This design was run with a modified .lib file in place of the original IHP SG13G2 PDK's. Gate delays, capacitances and power were changed (see the excerpt below), so these are not the results of the original IHP SG13G2. The PDK's .lef, .gds and wire RC files are unchanged.

### config.mk
export PLATFORM = ihp-sg13g2
export DESIGN_NAME = alu_seq_ctrl
export DESIGN_NICKNAME = d
export VERILOG_FILES = /design/src/rtl/alu_pkg.sv /design/src/rtl/mdu_iter.sv /design/src/rtl/alu_seq_ctrl.sv
export SDC_FILE = /design/constraint.sdc
export NUM_CORES = 1
export LEC_CHECK = 0
export BUFFER_PORTS_ARGS = -buffer_cell sg13g2_buf_1
export CAP_MARGIN = 20
export CORE_AREA = 18 18 81 84
export DETAILED_ROUTE_END_ITERATION = 16
export DIE_AREA = 0 0 99 102
export LIB_FILES = /design/modified/sg13g2_stdcell_typ_1p20V_25C.lib
export PLACE_DENSITY_LB_ADDON = 0.05
export REMOVE_ABC_BUFFERS = 1
export SYNTH_ARGS = -nofsm -noshare
export SYNTH_HDL_FRONTEND = slang
export SYNTH_SLANG_ARGS = --single-unit
### constraint.sdc
create_clock -name vclk -period 1.7
set_clock_uncertainty 0.2 [all_clocks]
set_input_delay 0.085 -clock vclk [all_inputs]
set_output_delay 0.085 -clock vclk [all_outputs]
set_load 0.02 [all_outputs]
### src/rtl/alu_pkg.sv
// alu_pkg: shared constants for the EX-stage ALU decoder and the optional
// sequential multiply/divide unit.
//   - single-cycle ALU select codes driven on alu_opcode
//   - funct3 encodings of the M-extension ops
//   - funct7 class constants
//   - FSM state encoding for the MDU sequencer
// The MDU is only built when the macro ALU_SEQ_MDU_EN is defined.
package alu_pkg;

   localparam logic [3:0] ALU_ADD  = 4'b0000;
   localparam logic [3:0] ALU_SUB  = 4'b0001;
   localparam logic [3:0] ALU_SLT  = 4'b0010;
   localparam logic [3:0] ALU_XOR  = 4'b0011;
   localparam logic [3:0] ALU_OR   = 4'b0100;
   localparam logic [3:0] ALU_AND  = 4'b0101;
   localparam logic [3:0] ALU_SLL  = 4'b0110;
   localparam logic [3:0] ALU_SRL  = 4'b0111;
   localparam logic [3:0] ALU_SRA  = 4'b1000;
   localparam logic [3:0] ALU_SLTU = 4'b1001;

   localparam logic [2:0] MDU_MUL    = 3'b000;
   localparam logic [2:0] MDU_MULH   = 3'b001;
   localparam logic [2:0] MDU_MULHSU = 3'b010;
   localparam logic [2:0] MDU_MULHU  = 3'b011;
   localparam logic [2:0] MDU_DIV    = 3'b100;
   localparam logic [2:0] MDU_DIVU   = 3'b101;
   localparam logic [2:0] MDU_REM    = 3'b110;
   localparam logic [2:0] MDU_REMU   = 3'b111;

   localparam logic [6:0] F7_BASE = 7'b0000000;
   localparam logic [6:0] F7_ALT  = 7'b0100000;
   localparam logic [6:0] F7_MDU  = 7'b0000001;

   typedef enum logic [1:0] {
      ST_IDLE = 2'b00,
      ST_BUSY = 2'b01,
      ST_DONE = 2'b10
   } mdu_state_t;

endpackage

### src/rtl/mdu_iter.sv
// mdu_iter: iterative multiply/divide datapath, one step per cycle.
// Built only when ALU_SEQ_MDU_EN is defined.
// Ports:
//   clk, rst      clock, synchronous active-high reset
//   start         load operands (magnitudes) and op
//   abort         clear internal state (pipeline flush)
//   step          perform one shift-add / restoring-subtract step
//   op, a, b      funct3 and raw operands (sampled on start)
//   special       divide-by-zero or signed overflow for the current inputs
//   special_res   result for the special case
//   res_next      sign-corrected result as it will be after this step
`ifdef ALU_SEQ_MDU_EN
module mdu_iter
   import alu_pkg::*;
#(
   parameter int unsigned XLEN = 32
) (
   input  logic            clk,
   input  logic            rst,
   input  logic            start,
   input  logic            abort,
   input  logic            step,
   input  logic [2:0]      op,
   input  logic [XLEN-1:0] a,
   input  logic [XLEN-1:0] b,
   output logic            special,
   output logic [XLEN-1:0] special_res,
   output logic [XLEN-1:0] res_next
);

   localparam logic [XLEN-1:0] MOST_NEG = {1'b1, {(XLEN-1){1'b0}}};

   // hi/lo: product halves for multiply; remainder/quotient for divide
   logic [XLEN-1:0] hi_q, lo_q, dv_q;
   logic [2:0]      op_q;
   logic            neg_q;

   logic            a_sgn, b_sgn, a_neg, b_neg, dz, ovf;
   logic [XLEN-1:0] a_mag, b_mag;

   always_comb begin
      a_sgn = (op == MDU_MULH) || (op == MDU_MULHSU) || (op == MDU_DIV) || (op == MDU_REM);
      b_sgn = (op == MDU_MULH) || (op == MDU_DIV) || (op == MDU_REM);
      a_neg = a_sgn & a[XLEN-1];
      b_neg = b_sgn & b[XLEN-1];
      a_mag = a_neg ? -a : a;
      b_mag = b_neg ? -b : b;
      dz    = op[2] && (b == '0);
      ovf   = ((op == MDU_DIV) || (op == MDU_REM)) && (a == MOST_NEG) && (b == '1);
      special     = dz | ovf;
      special_res = '0;
      if (dz)
         special_res = op[1] ? a : '1;
      else if (ovf)
         special_res = op[1] ? '0 : MOST_NEG;
   end

   logic [XLEN:0]     sum, rsh;
   logic [XLEN-1:0]   rdiff, hi_n, lo_n, quo_s, rem_s;
   logic [2*XLEN-1:0] prod, prod_s;

   always_comb begin
      hi_n  = hi_q;
      lo_n  = lo_q;
      sum   = '0;
      rsh   = '0;
      rdiff = '0;
      if (!op_q[2]) begin
         // shift-add: multiplier sits in lo and shifts out LSB first
         sum  = {1'b0, hi_q} + (lo_q[0] ? {1'b0, dv_q} : '0);
         hi_n = sum[XLEN:1];
         lo_n = {sum[0], lo_q[XLEN-1:1]};
      end else begin
         // restoring division: dividend shifts out of lo into hi
         rsh   = {hi_q, lo_q[XLEN-1]};
         rdiff = rsh[XLEN-1:0] - dv_q;
         if (rsh >= {1'b0, dv_q}) begin
            hi_n = rdiff;
            lo_n = {lo_q[XLEN-2:0], 1'b1};
         end else begin
            hi_n = rsh[XLEN-1:0];
            lo_n = {lo_q[XLEN-2:0], 1'b0};
         end
      end

      prod   = {hi_n, lo_n};
      prod_s = neg_q ? -prod : prod;
      quo_s  = neg_q ? -lo_n : lo_n;
      rem_s  = neg_q ? -hi_n : hi_n;
      case (op_q)
         MDU_MUL:                          res_next = prod_s[XLEN-1:0];
         MDU_MULH, MDU_MULHSU, MDU_MULHU:  res_next = prod_s[2*XLEN-1:XLEN];
         MDU_DIV, MDU_DIVU:                res_next = quo_s;
         default:                          res_next = rem_s;
      endcase
   end

   always_ff @(posedge clk) begin
      if (rst || abort) begin
         hi_q  <= '0;
         lo_q  <= '0;
         dv_q  <= '0;
         op_q  <= '0;
         neg_q <= 1'b0;
      end else if (start) begin
         hi_q  <= '0;
         lo_q  <= a_mag;
         dv_q  <= b_mag;
         op_q  <= op;
         // remainder sign follows the dividend only
         neg_q <= (op[2] && op[1]) ? a_neg : (a_neg ^ b_neg);
      end else if (step) begin
         hi_q <= hi_n;
         lo_q <= lo_n;
      end
   end

endmodule
`endif

### src/rtl/alu_seq_ctrl.sv
// alu_seq_ctrl: EX-stage ALU control decoder with an optional sequential
// multiply/divide unit (enabled by defining ALU_SEQ_MDU_EN).
// Ports:
//   clk, rst            clock, synchronous active-high reset
//   valid_i             EX-stage instruction valid
//   ALUop               00 R-type, 01 I-type ALU, 1x forced add
//   funct3, funct7      instruction fields
//   kill_i              pipeline flush, aborts a multi-cycle op
//   src_a, src_b        operands
//   alu_opcode          single-cycle ALU select (combinational)
//   ready_o             MDU idle
//   stall_o             hold the pipeline while the MDU accepts/works
//   done_o              one-cycle pulse, result_o valid
//   illegal_o           unsupported funct7/funct3 combination
//   result_o            MDU result, held outside DONE
module alu_seq_ctrl
   import alu_pkg::*;
#(
   parameter int unsigned XLEN = 32
) (
   input  logic            clk,
   input  logic            rst,
   input  logic            valid_i,
   input  logic [1:0]      ALUop,
   input  logic [2:0]      funct3,
   input  logic [6:0]      funct7,
   input  logic            kill_i,
   input  logic [XLEN-1:0] src_a,
   input  logic [XLEN-1:0] src_b,
   output logic [3:0]      alu_opcode,
   output logic            ready_o,
   output logic            stall_o,
   output logic            done_o,
   output logic            illegal_o,
   output logic [XLEN-1:0] result_o
);

   logic mdu_f7, legal_f7;

   always_comb begin
      mdu_f7     = (funct7 == F7_MDU);
      alu_opcode = ALU_ADD;
      if (!ALUop[1]) begin
         case (funct3)
            3'b000:  alu_opcode = ((ALUop == 2'b00) && funct7[5]) ? ALU_SUB : ALU_ADD;
            3'b001:  alu_opcode = ALU_SLL;
            3'b010:  alu_opcode = ALU_SLT;
            3'b011:  alu_opcode = ALU_SLTU;
            3'b100:  alu_opcode = ALU_XOR;
            3'b101:  alu_opcode = funct7[5] ? ALU_SRA : ALU_SRL;
            3'b110:  alu_opcode = ALU_OR;
            default: alu_opcode = ALU_AND;
         endcase
      end
`ifndef ALU_SEQ_MDU_EN
      if ((ALUop == 2'b00) && mdu_f7)
         alu_opcode = ALU_ADD;
`endif

      legal_f7 = (funct7 == F7_BASE) ||
                 ((funct7 == F7_ALT) && ((funct3 == 3'b000) || (funct3 == 3'b101)));
`ifdef ALU_SEQ_MDU_EN
      if (mdu_f7)
         legal_f7 = 1'b1;
`endif
      illegal_o = valid_i && (ALUop == 2'b00) && !legal_f7;
   end

`ifdef ALU_SEQ_MDU_EN
   localparam int unsigned CW = $clog2(XLEN);
   localparam logic [CW-1:0] LAST = '1;

   mdu_state_t      state_q;
   logic [CW-1:0]   cnt_q;
   logic            ready_q, done_q, busy_q;
   logic [XLEN-1:0] result_q;

   logic            mdu_op, accept, special;
   logic [XLEN-1:0] special_res, res_next;

   always_comb begin
      mdu_op  = (ALUop == 2'b00) && mdu_f7;
      accept  = (state_q == ST_IDLE) && valid_i && mdu_op && !kill_i && !rst;
      stall_o = accept | busy_q;
   end

   mdu_iter #(.XLEN(XLEN)) u_mdu (
      .clk         (clk),
      .rst         (rst),
      .start       (accept),
      .abort       (kill_i),
      .step        (busy_q),
      .op          (funct3),
      .a           (src_a),
      .b           (src_b),
      .special     (special),
      .special_res (special_res),
      .res_next    (res_next)
   );

   always_ff @(posedge clk) begin
      if (rst) begin
         state_q  <= ST_IDLE;
         cnt_q    <= '0;
         ready_q  <= 1'b1;
         done_q   <= 1'b0;
         busy_q   <= 1'b0;
         result_q <= '0;
      end else if (kill_i) begin
         state_q <= ST_IDLE;
         cnt_q   <= '0;
         ready_q <= 1'b1;
         done_q  <= 1'b0;
         busy_q  <= 1'b0;
      end else begin
         case (state_q)
            ST_IDLE: begin
               done_q <= 1'b0;
               if (accept) begin
                  ready_q <= 1'b0;
                  if (special) begin
                     state_q  <= ST_DONE;
                     done_q   <= 1'b1;
                     result_q <= special_res;
                  end else begin
                     state_q <= ST_BUSY;
                     busy_q  <= 1'b1;
                     cnt_q   <= '0;
                  end
               end
            end
            ST_BUSY: begin
               // the last step's outcome is captured in the same edge it is computed
               if (cnt_q == LAST) begin
                  state_q  <= ST_DONE;
                  busy_q   <= 1'b0;
                  done_q   <= 1'b1;
                  result_q <= res_next;
               end else begin
                  cnt_q <= cnt_q + 1'b1;
               end
            end
            ST_DONE: begin
               state_q <= ST_IDLE;
               done_q  <= 1'b0;
               ready_q <= 1'b1;
            end
            default: begin
               state_q <= ST_IDLE;
               ready_q <= 1'b1;
               done_q  <= 1'b0;
               busy_q  <= 1'b0;
            end
         endcase
      end
   end

   assign ready_o  = ready_q;
   assign done_o   = done_q;
   assign result_o = result_q;
`else
   logic unused_ok;
   assign unused_ok = ^{clk, rst, kill_i, src_a, src_b};
   assign ready_o   = 1'b1;
   assign stall_o   = 1'b0;
   assign done_o    = 1'b0;
   assign result_o  = '0;
`endif

endmodule
### ihp-sg13g2_excerpts/config.mk
# Excerpt of ihp-sg13g2/config.mk
# A value set with ?= is a default, which the design's own settings replace.
export DONT_USE_CELLS += \
sg13g2_lgcp_1 \
sg13g2_sighold \
sg13g2_slgcp_1 \
sg13g2_dfrbp_2
export MIN_ROUTING_LAYER    ?= Metal2
export MAX_ROUTING_LAYER    ?= Metal5
### ihp-sg13g2_excerpts/tech.lef
# Excerpt of ihp-sg13g2/lef/sg13g2_tech.lef
LAYER Metal1
  TYPE ROUTING ;
  DIRECTION HORIZONTAL ;
  PITCH 0.42 ;
  WIDTH 0.16 ;
END Metal1
LAYER Metal2
  TYPE ROUTING ;
  DIRECTION VERTICAL ;
  PITCH 0.48 ;
  WIDTH 0.20 ;
END Metal2
LAYER Metal3
  TYPE ROUTING ;
  DIRECTION HORIZONTAL ;
  PITCH 0.42 ;
  WIDTH 0.20 ;
END Metal3
LAYER Metal4
  TYPE ROUTING ;
  DIRECTION VERTICAL ;
  PITCH 0.48 ;
  WIDTH 0.20 ;
END Metal4
LAYER Metal5
  TYPE ROUTING ;
  DIRECTION HORIZONTAL ;
  PITCH 0.42 ;
  WIDTH 0.20 ;
END Metal5
# Excerpt of ihp-sg13g2/lef/sg13g2_stdcell.lef
SITE CoreSite
  CLASS CORE ;
  SIZE 0.48 BY 3.78 ;
END CoreSite
### ihp-sg13g2_excerpts/setRC.tcl
# Excerpt of ihp-sg13g2/setRC.tcl
# kohm/um and pF/um, for estimates until the routed wires are extracted.
set_layer_rc -layer Metal2 -resistance 2.53519E-03 -capacitance 1.69121E-04
set_layer_rc -layer Metal3 -resistance 1.54329E-03 -capacitance 1.82832E-04
set_layer_rc -layer Metal4 -resistance 6.31424E-04 -capacitance 1.66454E-04
set_layer_rc -layer Metal5 -resistance 6.84051E-04 -capacitance 8.57431E-05
set_wire_rc -signal -resistance 2.07259E-03 -capacitance 1.73072E-04
set_wire_rc -clock -resistance 2.48603E-03 -capacitance 1.44812E-04
### ihp-sg13g2_excerpts/modified/cells.lib
/* Modified .lib (not the original IHP SG13G2 values) */
/* An excerpt, not the whole library; the values are the modified ones that the flow read. Cells:
   for some kinds of gate, the type with the most total area after synthesis of the first run. Some
   cells of the worst setup path after layout of the first run are included. Some of that path's
   arcs have their delay table, with only the index points near the path's slews and loads. Of an
   arc's conditions, only those that set its delay on the path are kept. Further tables are
   examples, with their first few index points only. Other cells, attributes and tables are omitted.
   */
/* /design/modified/sg13g2_stdcell_typ_1p20V_25C.lib (modified) */
library (sg13g2_stdcell_typ_1p20V_25C) {
  delay_model : table_lookup;
  capacitive_load_unit (1,pf);
  leakage_power_unit : "1pW";
  time_unit : "1ns";
  voltage_unit : "1V";
  input_threshold_pct_fall : 50;
  input_threshold_pct_rise : 50;
  nom_voltage : 1.2;
  output_threshold_pct_fall : 50;
  output_threshold_pct_rise : 50;
  slew_lower_threshold_pct_fall : 20;
  slew_lower_threshold_pct_rise : 20;
  slew_upper_threshold_pct_fall : 80;
  slew_upper_threshold_pct_rise : 80;
  power_lut_template (POWER_7x7ds1) {
    variable_1 : input_transition_time;
    variable_2 : total_output_net_capacitance;
  }
  lu_table_template (TIMING_DELAY_7x7ds1) {
    variable_1 : input_net_transition;
    variable_2 : total_output_net_capacitance;
  }
  cell (sg13g2_a21o_1) {
    area : 12.7008;
    cell_leakage_power : 231.112;
    pin (X) {
      direction : "output";
      function : "((A1*A2)+B1)";
      timing () {
        related_pin : "A2";
        timing_sense : positive_unate;
        timing_type : combinational;
        when : "!B1";
        cell_fall (TIMING_DELAY_7x7ds1) {
          index_1 ("0.0186, 0.0966");
          index_2 ("0.001, 0.0234");
          values ( \
            "0.083459, 0.136977", \
            "0.109397, 0.163462" \
          );
        }
      }
      internal_power () {
        related_pin : "B1";
        rise_power (POWER_7x7ds1) {
          index_1 ("0.0186, 0.0966");
          index_2 ("0.001, 0.0234, 0.039");
          values ( \
            "0.00393037, 0.00419206, 0.00419297", \
            "0.00370647, 0.00392857, 0.0040129" \
          );
        }
      }
    }
    pin (A1) {
      direction : "input";
      capacitance : 0.00266323;
    }
    pin (A2) {
      direction : "input";
      capacitance : 0.00275119;
    }
    pin (B1) {
      direction : "input";
      capacitance : 0.002579;
    }
  }
  cell (sg13g2_buf_1) {
    area : 7.2576;
    cell_leakage_power : 190.848;
    pin (X) {
      direction : "output";
      function : "A";
      timing () {
        related_pin : "A";
        timing_sense : positive_unate;
        timing_type : combinational;
        cell_rise (TIMING_DELAY_7x7ds1) {
          index_1 ("0.0186, 0.0966, 0.174, 0.3294");
          index_2 ("0.001, 0.0234, 0.039");
          values ( \
            "0.0586471, 0.136072, 0.187491", \
            "0.0979097, 0.176089, 0.227592", \
            "0.12247, 0.201519, 0.252925", \
            "0.156831, 0.239191, 0.290499" \
          );
        }
      }
      internal_power () {
        related_pin : "A";
        rise_power (POWER_7x7ds1) {
          index_1 ("0.0186, 0.0966, 0.174");
          index_2 ("0.001, 0.0234");
          values ( \
            "0.00485726, 0.00520576", \
            "0.00462659, 0.00491224", \
            "0.00465888, 0.00486843" \
          );
        }
      }
    }
    pin (A) {
      direction : "input";
      capacitance : 0.00285187;
    }
  }
  cell (sg13g2_inv_1) {
    area : 5.4432;
    cell_leakage_power : 126.636;
    pin (Y) {
      direction : "output";
      function : "!(A)";
      timing () {
        related_pin : "A";
        timing_sense : negative_unate;
        timing_type : combinational;
        cell_rise (TIMING_DELAY_7x7ds1) {
          index_1 ("0.0186, 0.0966, 0.174");
          index_2 ("0.001, 0.0234, 0.039");
          values ( \
            "0.0275567, 0.113762, 0.171704", \
            "0.0533768, 0.170688, 0.230938", \
            "0.0662755, 0.21578, 0.283058" \
          );
        }
      }
    }
    pin (A) {
      direction : "input";
      capacitance : 0.0030395;
    }
  }
  cell (sg13g2_mux2_1) {
    area : 18.144;
    cell_leakage_power : 487.751;
    pin (X) {
      direction : "output";
      function : "(!S*A0)+(S*A1)";
      timing () {
        related_pin : "A0";
        timing_sense : positive_unate;
        timing_type : combinational;
        cell_rise (TIMING_DELAY_7x7ds1) {
          index_1 ("0.0186, 0.0966, 0.174");
          index_2 ("0.001, 0.0234, 0.039");
          values ( \
            "0.0754296, 0.142855, 0.185236", \
            "0.109336, 0.177079, 0.219553", \
            "0.13241, 0.201005, 0.243615" \
          );
        }
      }
    }
    pin (A0) {
      direction : "input";
      capacitance : 0.00291958;
    }
    pin (A1) {
      direction : "input";
      capacitance : 0.00302884;
    }
    pin (S) {
      direction : "input";
      capacitance : 0.00530283;
    }
  }
  cell (sg13g2_nand2b_1) {
    area : 9.072;
    cell_leakage_power : 273.956;
    pin (Y) {
      direction : "output";
      function : "!(!A_N*B)";
      timing () {
        related_pin : "A_N";
        timing_sense : positive_unate;
        timing_type : combinational;
        cell_rise (TIMING_DELAY_7x7ds1) {
          index_1 ("0.0186, 0.0966, 0.174");
          index_2 ("0.001, 0.0234");
          values ( \
            "0.0453182, 0.10228", \
            "0.0743338, 0.131792", \
            "0.0926333, 0.150617" \
          );
        }
      }
    }
    pin (A_N) {
      direction : "input";
      capacitance : 0.00221976;
    }
    pin (B) {
      direction : "input";
      capacitance : 0.00299512;
    }
  }
  cell (sg13g2_nor2b_1) {
    area : 9.072;
    pin (Y) {
      direction : "output";
      function : "!(A+!B_N)";
      timing () {
        related_pin : "A";
        timing_sense : negative_unate;
        timing_type : combinational;
        cell_fall (TIMING_DELAY_7x7ds1) {
          index_1 ("0.0966, 0.174");
          index_2 ("0.001, 0.0234");
          values ( \
            "0.0482487, 0.134163", \
            "0.0610191, 0.172648" \
          );
        }
      }
    }
    pin (A) {
      direction : "input";
      capacitance : 0.00324506;
    }
    pin (B_N) {
      direction : "input";
      capacitance : 0.00251518;
    }
  }
  cell (sg13g2_nor4_1) {
    area : 10.8864;
    cell_leakage_power : 132.683;
    pin (Y) {
      direction : "output";
      function : "!(A+B+C+D)";
      timing () {
        related_pin : "C";
        timing_sense : negative_unate;
        timing_type : combinational;
        cell_rise (TIMING_DELAY_7x7ds1) {
          index_1 ("0.0186, 0.0966, 0.174");
          index_2 ("0.001, 0.0234");
          values ( \
            "0.109347, 0.408294", \
            "0.136154, 0.437233", \
            "0.155173, 0.464652" \
          );
        }
      }
      internal_power () {
        related_pin : "D";
        rise_power (POWER_7x7ds1) {
          index_1 ("0.0186, 0.0966");
          index_2 ("0.001, 0.0234, 0.039");
          values ( \
            "0.00317443, 0.00344477, 0.00343446", \
            "0.00302556, 0.00324107, 0.00326809" \
          );
        }
      }
    }
    pin (A) {
      direction : "input";
      capacitance : 0.00331529;
    }
    pin (B) {
      direction : "input";
      capacitance : 0.00333333;
    }
    pin (C) {
      direction : "input";
      capacitance : 0.00329929;
    }
    pin (D) {
      direction : "input";
      capacitance : 0.00314417;
    }
  }
  cell (sg13g2_o21ai_1) {
    area : 9.072;
    cell_leakage_power : 134.238;
    pin (Y) {
      direction : "output";
      function : "!((A1+A2)*B1)";
      timing () {
        related_pin : "A1";
        timing_sense : negative_unate;
        timing_type : combinational;
        cell_rise (TIMING_DELAY_7x7ds1) {
          index_1 ("0.0186, 0.0966, 0.174");
          index_2 ("0.001, 0.0234");
          values ( \
            "0.0701836, 0.234808", \
            "0.100116, 0.268834", \
            "0.119578, 0.297953" \
          );
        }
      }
    }
    pin (A1) {
      direction : "input";
      capacitance : 0.0032704;
    }
    pin (A2) {
      direction : "input";
      capacitance : 0.00324038;
    }
    pin (B1) {
      direction : "input";
      capacitance : 0.00311334;
    }
  }
  cell (sg13g2_or2_1) {
    area : 9.072;
    cell_leakage_power : 170.045;
    pin (X) {
      direction : "output";
      function : "(A+B)";
      timing () {
        related_pin : "A";
        timing_sense : positive_unate;
        timing_type : combinational;
        cell_rise (TIMING_DELAY_7x7ds1) {
          index_1 ("0.0186, 0.0966");
          index_2 ("0.001, 0.0234");
          values ( \
            "0.0687674, 0.149256", \
            "0.114107, 0.195234" \
          );
        }
      }
    }
    pin (A) {
      direction : "input";
      capacitance : 0.00239469;
    }
    pin (B) {
      direction : "input";
      capacitance : 0.00222821;
    }
  }
  cell (sg13g2_tiehi) {
    area : 7.2576;
    cell_leakage_power : 95.2284;
    pin (L_HI) {
      direction : "output";
      function : "1";
    }
  }
  cell (sg13g2_xor2_1) {
    area : 14.5152;
    cell_leakage_power : 299.404;
    pin (X) {
      direction : "output";
      function : "(A^B)";
      timing () {
        related_pin : "A";
        timing_sense : non_unate;
        timing_type : combinational;
        cell_rise (TIMING_DELAY_7x7ds1) {
          index_1 ("0.0186, 0.0966, 0.174");
          index_2 ("0.001, 0.0234");
          values ( \
            "0.0569644, 0.184947", \
            "0.0847194, 0.217054", \
            "0.101704, 0.244081" \
          );
        }
      }
    }
    pin (A) {
      direction : "input";
      capacitance : 0.00591763;
    }
    pin (B) {
      direction : "input";
      capacitance : 0.00528968;
    }
  }
}
Results with the modified .lib:
Use of the excerpt's cells after synthesis of the first run:

Instances and area
* buf_1: number 35, total area 254.0 um2
* nor4_1: number 4, total area 43.5 um2
* a21o_1: number 3, total area 38.1 um2
* nor2b_1: number 3, total area 27.2 um2
* or2_1: number 3, total area 27.2 um2
* mux2_1: number 1, total area 18.1 um2
* xor2_1: number 1, total area 14.5 um2
* inv_1: number 2, total area 10.9 um2
* nand2b_1: number 1, total area 9.1 um2
* o21ai_1: number 1, total area 9.1 um2
* tiehi: number 1, total area 7.3 um2
* other types (6): number 11, total area 110.7 um2
* total: number 66, total area 569.7 um2

Cell delays on the worst setup path of the routed design of the first run:

Extracted parasitics: loads include the wires, and delays are computed at the effective capacitance, not at the whole load.

* kind: input-to-output
* arrival at the input port: 0.0850 ns

Arc by arc
* buf_1: pins A->X, edge in and out rise->rise, input wire delay 0.0000 ns, slew at the input 0.0001 ns, load capacitance 0.0258 pF, cell delay 0.1342 ns
* buf_1: pins A->X, edge in and out rise->rise, input wire delay 0.0002 ns, slew at the input 0.1310 ns, load capacitance 0.0207 pF, cell delay 0.1778 ns
* nor2b_1: pins A->Y, edge in and out rise->fall, input wire delay 0.0002 ns, slew at the input 0.1094 ns, load capacitance 0.0123 pF, cell delay 0.0956 ns
* a21o_1: pins A2->X, edge in and out fall->fall, input wire delay 0.0002 ns, slew at the input 0.0687 ns, load capacitance 0.0046 pF, cell delay 0.1089 ns
* nor4_1: pins C->Y, edge in and out fall->rise, input wire delay 0.0000 ns, slew at the input 0.0269 ns, load capacitance 0.0043 pF, cell delay 0.1564 ns
* buf_1: pins A->X, edge in and out rise->rise, input wire delay 0.0000 ns, slew at the input 0.1499 ns, load capacitance 0.0224 pF, cell delay 0.1898 ns

* arrival time: 0.9486 ns
* required time: 1.4150 ns
* slack: 0.4664 ns

Results with the modified .lib:
==> flow_summary.toml, run 1 <==
[run_status]
status = "completed"

[place]
pre_cts_ws_ns = 0.4503
dpl.cell_count = 83
io_buffers = 18
hpwlAfterDp_um = 1765
place_congestion = 0.5077

[final_layout]
seq_cells = 0
area_growth_pct = 21.66
layout-drive-gt1-share = 0.01205
diodes = 0
nClkBuffers = 0
final_nets = 165
seq_area_um2 = 0
finalNonFillerCells = 83

[logic_synthesis]
ys_warn_count = 0
synth_top_area_frac = 0.4459
ys_types = 17
yosys.area.top_type = "buf_1"
ys_seq_area_frac = 0
syn_inst = 66
synthXorXnorAreaFrac = 0.02548
synthTopCellsByArea = "buf_1, nor4_1, a21o_1, a21oi_1, nor2b_1"
synth_comb_area_leader = "buffers and inverters"
yosys-top-cells-count = "buf_1, nor4_1"
synth_simple_gate_area_frac = 0.3217
muxShareOfSynthArea = 0.03185
synth_compound_area_frac = 0.1306
avgSynthCellArea_um2 = 8.632
syn-cell-area_um2 = 569.7
synth.most_common_cell = "buf_1"

[floorplanning]
tap_cells = 0
die_h_um = 102
coreArea_um2 = 4010
design.die.area_um2 = 10100
ioPinCount = 120
initial_utilization = 0.1421
rows = 17
die_w_um = 99

[critical_path]
cp-start-kind = "input port"
crit_type = "input port to primary output"
cp_data_required_time_ns = 1.41
arrival_ns = 0.95
path_max_fanout = 6
end_kind = "primary output"

[routing]
antenna_left = 0
via_per_inst = 3.771
vias = 313
wl_um = 1914
drt-initial-drc-count = 21
firstDrtPassIters = 3
routedWlPerCell_um = 23.06
post-route-drc-count = 0

[grt]
grt_max_degree = 9
antenna_found_initial = 0
grt-ovfl-total = 0
grt_pass1_wl_um = 2678
grt_usage = 0.02388
grt_pass1_vias = 358

[pwr]
intPower_mw = 0.01324
power-top-group = "combinational cells"
comb-power_mw = 0.0674
p_leak_nw = 331.4
combPwrFrac = 0.995
power_switching_mw = 0.05417
pwr-share-seq = 0
peakVddDrop_mv = 0.1551
swShare = 0.7996
powerSeq_mw = 0
power_density_nw_per_um2 = 97.74

[worst_hold_path]
hp-class = "input port to primary output"

[clock_tree]
cts_hold_buffers = 0
ctsResizeCount = 0
postCtsSetupBuffers = 0

[sta]
maxSlewHeadroom = 0.8880
worst_pin_slew_ns = 0.2808
rsz0062_at_grt = "false"
period_share = 0.7257
fin_ws_ns = 0.4664
fin_setup_tns_ns = 0
fmax_ghz = 0.8106
slew_violations = 0
min_period_ns = 1.234
drv_fanout = 0
finalHoldViolations = 0
setup_violations = 0

[run]
max_cap_violations = 0
## critical path: stages
cell	delay [ns]
buf_1	0.13
buf_1	0.18
nor2b_1	0.10
a21o_1	0.11
nor4_1	0.16
buf_1	0.19
## metal layers
| metal | GRT usage | up-vias | wire length, um |
|---|---|---|---|
| Metal5 | 0 | - | 0 |
| Metal4 | 0 | 0 | 0 |
| Metal3 | 0.03939 | 0 | 953 |
| Metal2 | 0.05783 | 132 | 960 |
| Metal1 | - | 181 | - |
## power groups by stage
stage,Sequential [mW],Clock [mW],Combinational [mW]
floorplan,0,0,0.0467
global placement,0,0,0.0649
detailed placement,0,0,0.0646
CTS,0,0,0.0648
global route,0,0,0.0759
## cell families (layout without fill, tap and decap cells)
logic type | after synthesis | in the layout
AOI/OAI and AO/OA | 7 | 7
xor gates and xnor gates | 1 | 1
and+or+nand+nor | 18 | 18
buffers and inverters | 37 | 21
other | 2 | 35
muxes | 1 | 1
## cell type report
| type | instances | area (um^2) |
|---|---|---|
| fill | 319 | 3317 |
| inverter | 2 | 10.89 |
| multi-input combinational | 27 | 290.3 |
| tie | 35 | 254.0 |
| timing repair buffer | 19 | 137.9 |
## cells in the final DEF, fill, tap and decap left out, drive strengths merged, types with 2 or more instances in the layout
master,instances
a21o,3
nor4,5
or2,3
buf,19
tielo,34
inv,2
nor2b,3
nor2,2
nor3,3
a21oi,3
## metrics by stage
step	cell area [um^2]	hold WS, ns	utilization	total power, mW
floorplan	555.2	0.04275	-	0.04665
global placement	693.1	0.3088	0.1729	0.06491
detailed placement	693.1	0.2975	0.1729	0.06457
CTS	693.1	0.3001	0.1729	0.06483
global route	693.1	0.3273	0.1729	0.07589
finish	693.1	0.2895	0.1729	0.06774
## worst paths after layout
| kind | from | to | slack, ns | cells past startpoint |
|---|---|---|---|---|
| setup / recovery | funct3[1] | alu_opcode[2] | 0.47 | 6 |
| hold / removal | funct7[0] | illegal_o | 0.29 | 4 |
Power figures use the tool's default switching activity.
==> run 2, diff against run 1 <==
--- a/config.mk
+++ b/config.mk
@@ -5,6 +5,7 @@
 export SDC_FILE = /design/constraint.sdc
 export NUM_CORES = 1
 export LEC_CHECK = 0
+export ABC_AREA = 1
 export BUFFER_PORTS_ARGS = -buffer_cell sg13g2_buf_1
 export CAP_MARGIN = 20
 export CORE_AREA = 18 18 81 84
==> constraint.sdc (replaced) <==
create_clock -name vclk -period 1.2
set_clock_uncertainty 0.2 [all_clocks]
set_input_delay 0.06 -clock vclk [all_inputs]
set_output_delay 0.06 -clock vclk [all_outputs]
set_load 0.02 [all_outputs]
Results with the modified .lib:
==> flow_summary.toml, run 2 <==
[logic_synthesis]
ys_seq_area_frac = 0
ys_warn_count = 0
muxShareOfSynthArea = 0
synth_comb_area_leader = "buffers and inverters"
syn-cell-area_um2 = 624.2
synth.most_common_cell = "buf_1"
synthTopCellsByArea = "buf_1, nand3_1, nand2_2, a21oi_1, nand2_1"
synthXorXnorAreaFrac = 0
ys_types = 18
synth_top_area_frac = 0.4070
yosys-top-cells-count = "buf_1, nand2_1, nand3_1"
synth_compound_area_frac = 0.1105
synth_simple_gate_area_frac = 0.3895
yosys.area.top_type = "buf_1"
avgSynthCellArea_um2 = 8.322
syn_inst = 75

[final_layout]
seq_cells = 0
multi_input_area_um2 = 312.1
layout-drive-gt1-share = 0.1319
area_growth_pct = 18.60
nClkBuffers = 0
final_common_cell = "tielo"
finalNonFillerCells = 91
fillers = 322
diodes = 0
final_nets = 173
fin_util = 0.1846
seq_area_um2 = 0
layout_common_cells = "tielo, buf_1, nand2_1, nand3_1"

[pwr]
intPower_mw = 0.01788
peakVddDrop_mv = 0.3327
comb-power_mw = 0.0983
p_leak_nw = 329.1
p_total_mw = 0.09861
combPwrFrac = 0.997
powerSeq_mw = 0
power_switching_mw = 0.08040
power-top-group = "combinational cells"
power_density_nw_per_um2 = 133.2
pwr-share-seq = 0
swShare = 0.8153

[sta]
worst_pin_slew_ns = 0.1835
min_period_ns = 0.9717
finalHoldViolations = 0
period_share = 0.8098
drv_fanout = 0
maxSlewHeadroom = 0.9268
setup_violations = 0
slew_violations = 0
fmax_ghz = 1.029
fin_setup_tns_ns = 0
rsz0062_at_grt = "false"

[floorplanning]
ioPinCount = 120
rows = 17
initial_utilization = 0.1557
die_w_um = 99
die_h_um = 102
coreArea_um2 = 4010
tap_cells = 0
design.die.area_um2 = 10100

[critical_path]
critPathMaxStageDelay_ns = 0.17
critPathTopFamily = "buffers and inverters"
path_max_fanout = 6
cp.buffers_inverters = 2
crit_chain = "buf_1 > nor2_1 > nand2_1 > nand3_1 > a21oi_1 > buf_1"
arrival_ns = 0.71
cp_data_required_time_ns = 0.94
crit_type = "input port to primary output"
cpMaxStageDelayCell = "buf_1"
crit_path_frequent_cell = "buf_1"
cp-start-kind = "input port"
end_kind = "primary output"

[grt]
antenna_found_initial = 0
grt-ovfl-total = 0
grt_usage = 0.02409
grt_pass1_wl_um = 2786
grt_pass1_vias = 398
grt_max_degree = 8

[run_status]
status = "completed"

[routing]
via_per_inst = 3.626
wl_um = 1965
drt-initial-drc-count = 16
routedWlPerCell_um = 21.59
post-route-drc-count = 0
wl_metal4_um = 2
vias = 330
metal3_length_um = 897
antenna_left = 0
routed.top_layer = "Metal4"
metal2_length_um = 1064
firstDrtPassIters = 4

[clock_tree]
ctsResizeCount = 0
cts_hold_buffers = 0
postCtsSetupBuffers = 0

[place]
io_buffers = 18
place_congestion = 0.5276
hpwlAfterDp_um = 1842
dpl.cell_count = 91

[run]
max_cap_violations = 0

[worst_hold_path]
hp-class = "input port to primary output"
[run 2: metal layers]
metal | GRT usage | up-vias
Metal2 | 0.05971 | 132
Metal4 | 0 | 0
Metal1 | - | 196
Metal3 | 0.03865 | 2
Metal5 | 0 | -
[run 2: cells by family (layout without fill, tap and decap cells)]
family                 Yosys count  in the layout
other                            2             35
AND/OR/NAND/NOR                 26             26
AO/OA/AOI/OAI                    7              7
buffers and inverters           40             23
[run 2: power by group through the flow]
| stage | Sequential [mW] | Combinational (mW) | Clock, mW |
|---|---|---|---|
| after floorplan | 0 | 0.0689 | 0 |
| after global placement | 0 | 0.0944 | 0 |
| after CTS | 0 | 0.0947 | 0 |
| after global routing | 0 | 0.110 | 0 |
| after detailed placement | 0 | 0.0944 | 0 |
[run 2: layout make-up]
type / count / share of cell area
Tie cell: 35 / 0.3431
Inverter: 5 / 0.05882
Timing Repair Buffer: 18 / 0.1765
Multi-Input combinational cell: 33 / 0.4216
[run 2: path summary, 6_finish.rpt]
kind | end | slack, ns | depth (start not counted) | start
min | illegal_o | 0.16 | 4 | valid_i
max | alu_opcode[1] | 0.23 | 6 | funct3[1]
[run 2: per-stage QoR]
stage / setup slack [ns] / instance area (um^2) / hold WS (ns)
6_report: 0.2283 / 740.3 / 0.1567
5_1_grt: 0.1306 / 740.3 / 0.1825
4_1_cts: 0.2176 / 740.3 / 0.1654
3_5_place_dp: 0.2238 / 740.3 / 0.1648
3_3_place_gp: 0.2260 / 740.3 / 0.1694
2_1_floorplan: 0.5530 / 609.6 / -0.003151
==> run 3, diff against run 2 <==
==> constraint.sdc (replaced) <==
create_clock -name vclk -period 0.9
set_clock_uncertainty 0.2 [all_clocks]
set_input_delay 0.045 -clock vclk [all_inputs]
set_output_delay 0.045 -clock vclk [all_outputs]
set_load 0.02 [all_outputs]
Results with the modified .lib:
==> flow_summary.toml, run 3 (synthesis gave the netlist of run 2 again) <==
[run_status]
status = "completed"

[floorplanning]
design.die.area_um2 = 10100
ioPinCount = 120
die_w_um = 99
rows = 17
tap_cells = 0
initial_utilization = 0.1557
die_h_um = 102
coreArea_um2 = 4010

[sta]
slew_violations = 0
maxSlewHeadroom = 0.9546
period_share = 0.9468
rsz0062_at_grt = "true"
worst_pin_slew_ns = 0.1137
fin_setup_tns_ns = 0
setup_violations = 0
min_period_ns = 0.8521
drv_fanout = 0
finalHoldViolations = 0
fmax_ghz = 1.174

[critical_path]
critPathMaxStageDelay_ns = 0.12
crit_type = "input port to primary output"
end_kind = "primary output"
cp_data_required_time_ns = 0.65
crit_chain = "buf_1 > inv_4 > nand4_1 > and2_1 > a21oi_2 > buf_8"
arrival_ns = 0.61
cp-start-kind = "input port"
cpMaxStageDelayCell = "nand4_1"
path_max_fanout = 3

[pwr]
power_density_nw_per_um2 = 178.1
combPwrFrac = 0.998
powerSeq_mw = 0
intPower_mw = 0.03326
power_switching_mw = 0.1099
pwr-share-seq = 0
comb-power_mw = 0.143
peakVddDrop_mv = 0.5130
swShare = 0.7659
p_leak_nw = 325.8
power-top-group = "combinational cells"

[place]
io_buffers = 18
place_congestion = 0.5279
hpwlAfterDp_um = 1835
dpl.cell_count = 95

[worst_hold_path]
hp-class = "input port to primary output"

[final_layout]
seq_cells = 0
diodes = 0
final_common_cell = "tielo"
layout-drive-gt1-share = 0.2211
nClkBuffers = 0
area_growth_pct = 29.07
final_nets = 177
layout_common_cells = "tielo, buf_1, buf_2"
finalNonFillerCells = 95
seq_area_um2 = 0

[routing]
wl_um = 1967
routedWlPerCell_um = 20.71
metal2_length_um = 1068
wl_metal4_um = 0
firstDrtPassIters = 3
post-route-drc-count = 0
drt-initial-drc-count = 27
metal3_length_um = 898
vias = 342
antenna_left = 0
via_per_inst = 3.600

[grt]
grt_usage = 0.02336
grt_pass1_wl_um = 2692
grt_max_degree = 8
grt-ovfl-total = 0
grt_pass1_vias = 400
antenna_found_initial = 0

[run]
max_cap_violations = 0

[clock_tree]
postCtsSetupBuffers = 0
## run 3: cell types whose count changed in the layout (fill, tap and decap cells not counted), sizes merged
cell  change
buf       +4
## run 3: worst paths after layout
path / start / end / cells after the start
min: valid_i / illegal_o / 4
max: funct7[5] / alu_opcode[0] / 6
## run 3: layout make-up
class                           count  area, um^2
Timing Repair Buffer               22       194.1
Fill cell                         315        3204
Multi-Input combinational cell     33       312.1
Tie cell                           35       254.0
Inverter                            5       45.36
## run 3: power groups by stage
stage          registers (mW)  logic, mW  clock network [mW]
5_1_grt                     0      0.158                   0
4_1_cts                     0      0.131                   0
3_5_place_dp                0      0.129                   0
3_3_place_gp                0      0.130                   0
2_1_floorplan               0     0.0919                   0
## run 3: per-layer routing
metal,global-route usage,up-vias,share of wire
Metal1,-,202,-
Metal2,0.05830,140,0.54
Metal3,0.03716,0,0.46
Metal4,0,0,0
Metal5,0,-,0
## run 3: timing repair
action | 4_1_cts | 5_1_grt
gates resized for setup | 3 | 8
hold buffers | 0 | 0
endpoints found under the setup margin | 4 | 5
gates cloned | 0 | 0
pin swaps | 0 | 1
## run 3: stage by stage
stage	total power [mW]	area, um^2	worst slack (ns)	hold WS, ns	util
3_5_place_dp	0.1288	769.3	-0.04555	0.1397	0.1919
6_report	0.1435	805.6	0.04790	0.1306	0.2009
5_1_grt	0.1585	805.6	-0.01024	0.1548	0.2009
4_1_cts	0.1306	774.7	0.0006890	0.1403	0.1932
3_3_place_gp	0.1295	769.3	-0.04311	0.1387	0.1919
2_1_floorplan	0.09190	609.6	0.2830	-0.03315	-
## run 3: critical path: cells and delay by family
family	cells	cell delay, ns
AO/OA/AOI/OAI	1	0.08
AND/OR/NAND/NOR	2	0.23
buffers and inverters	3	0.24
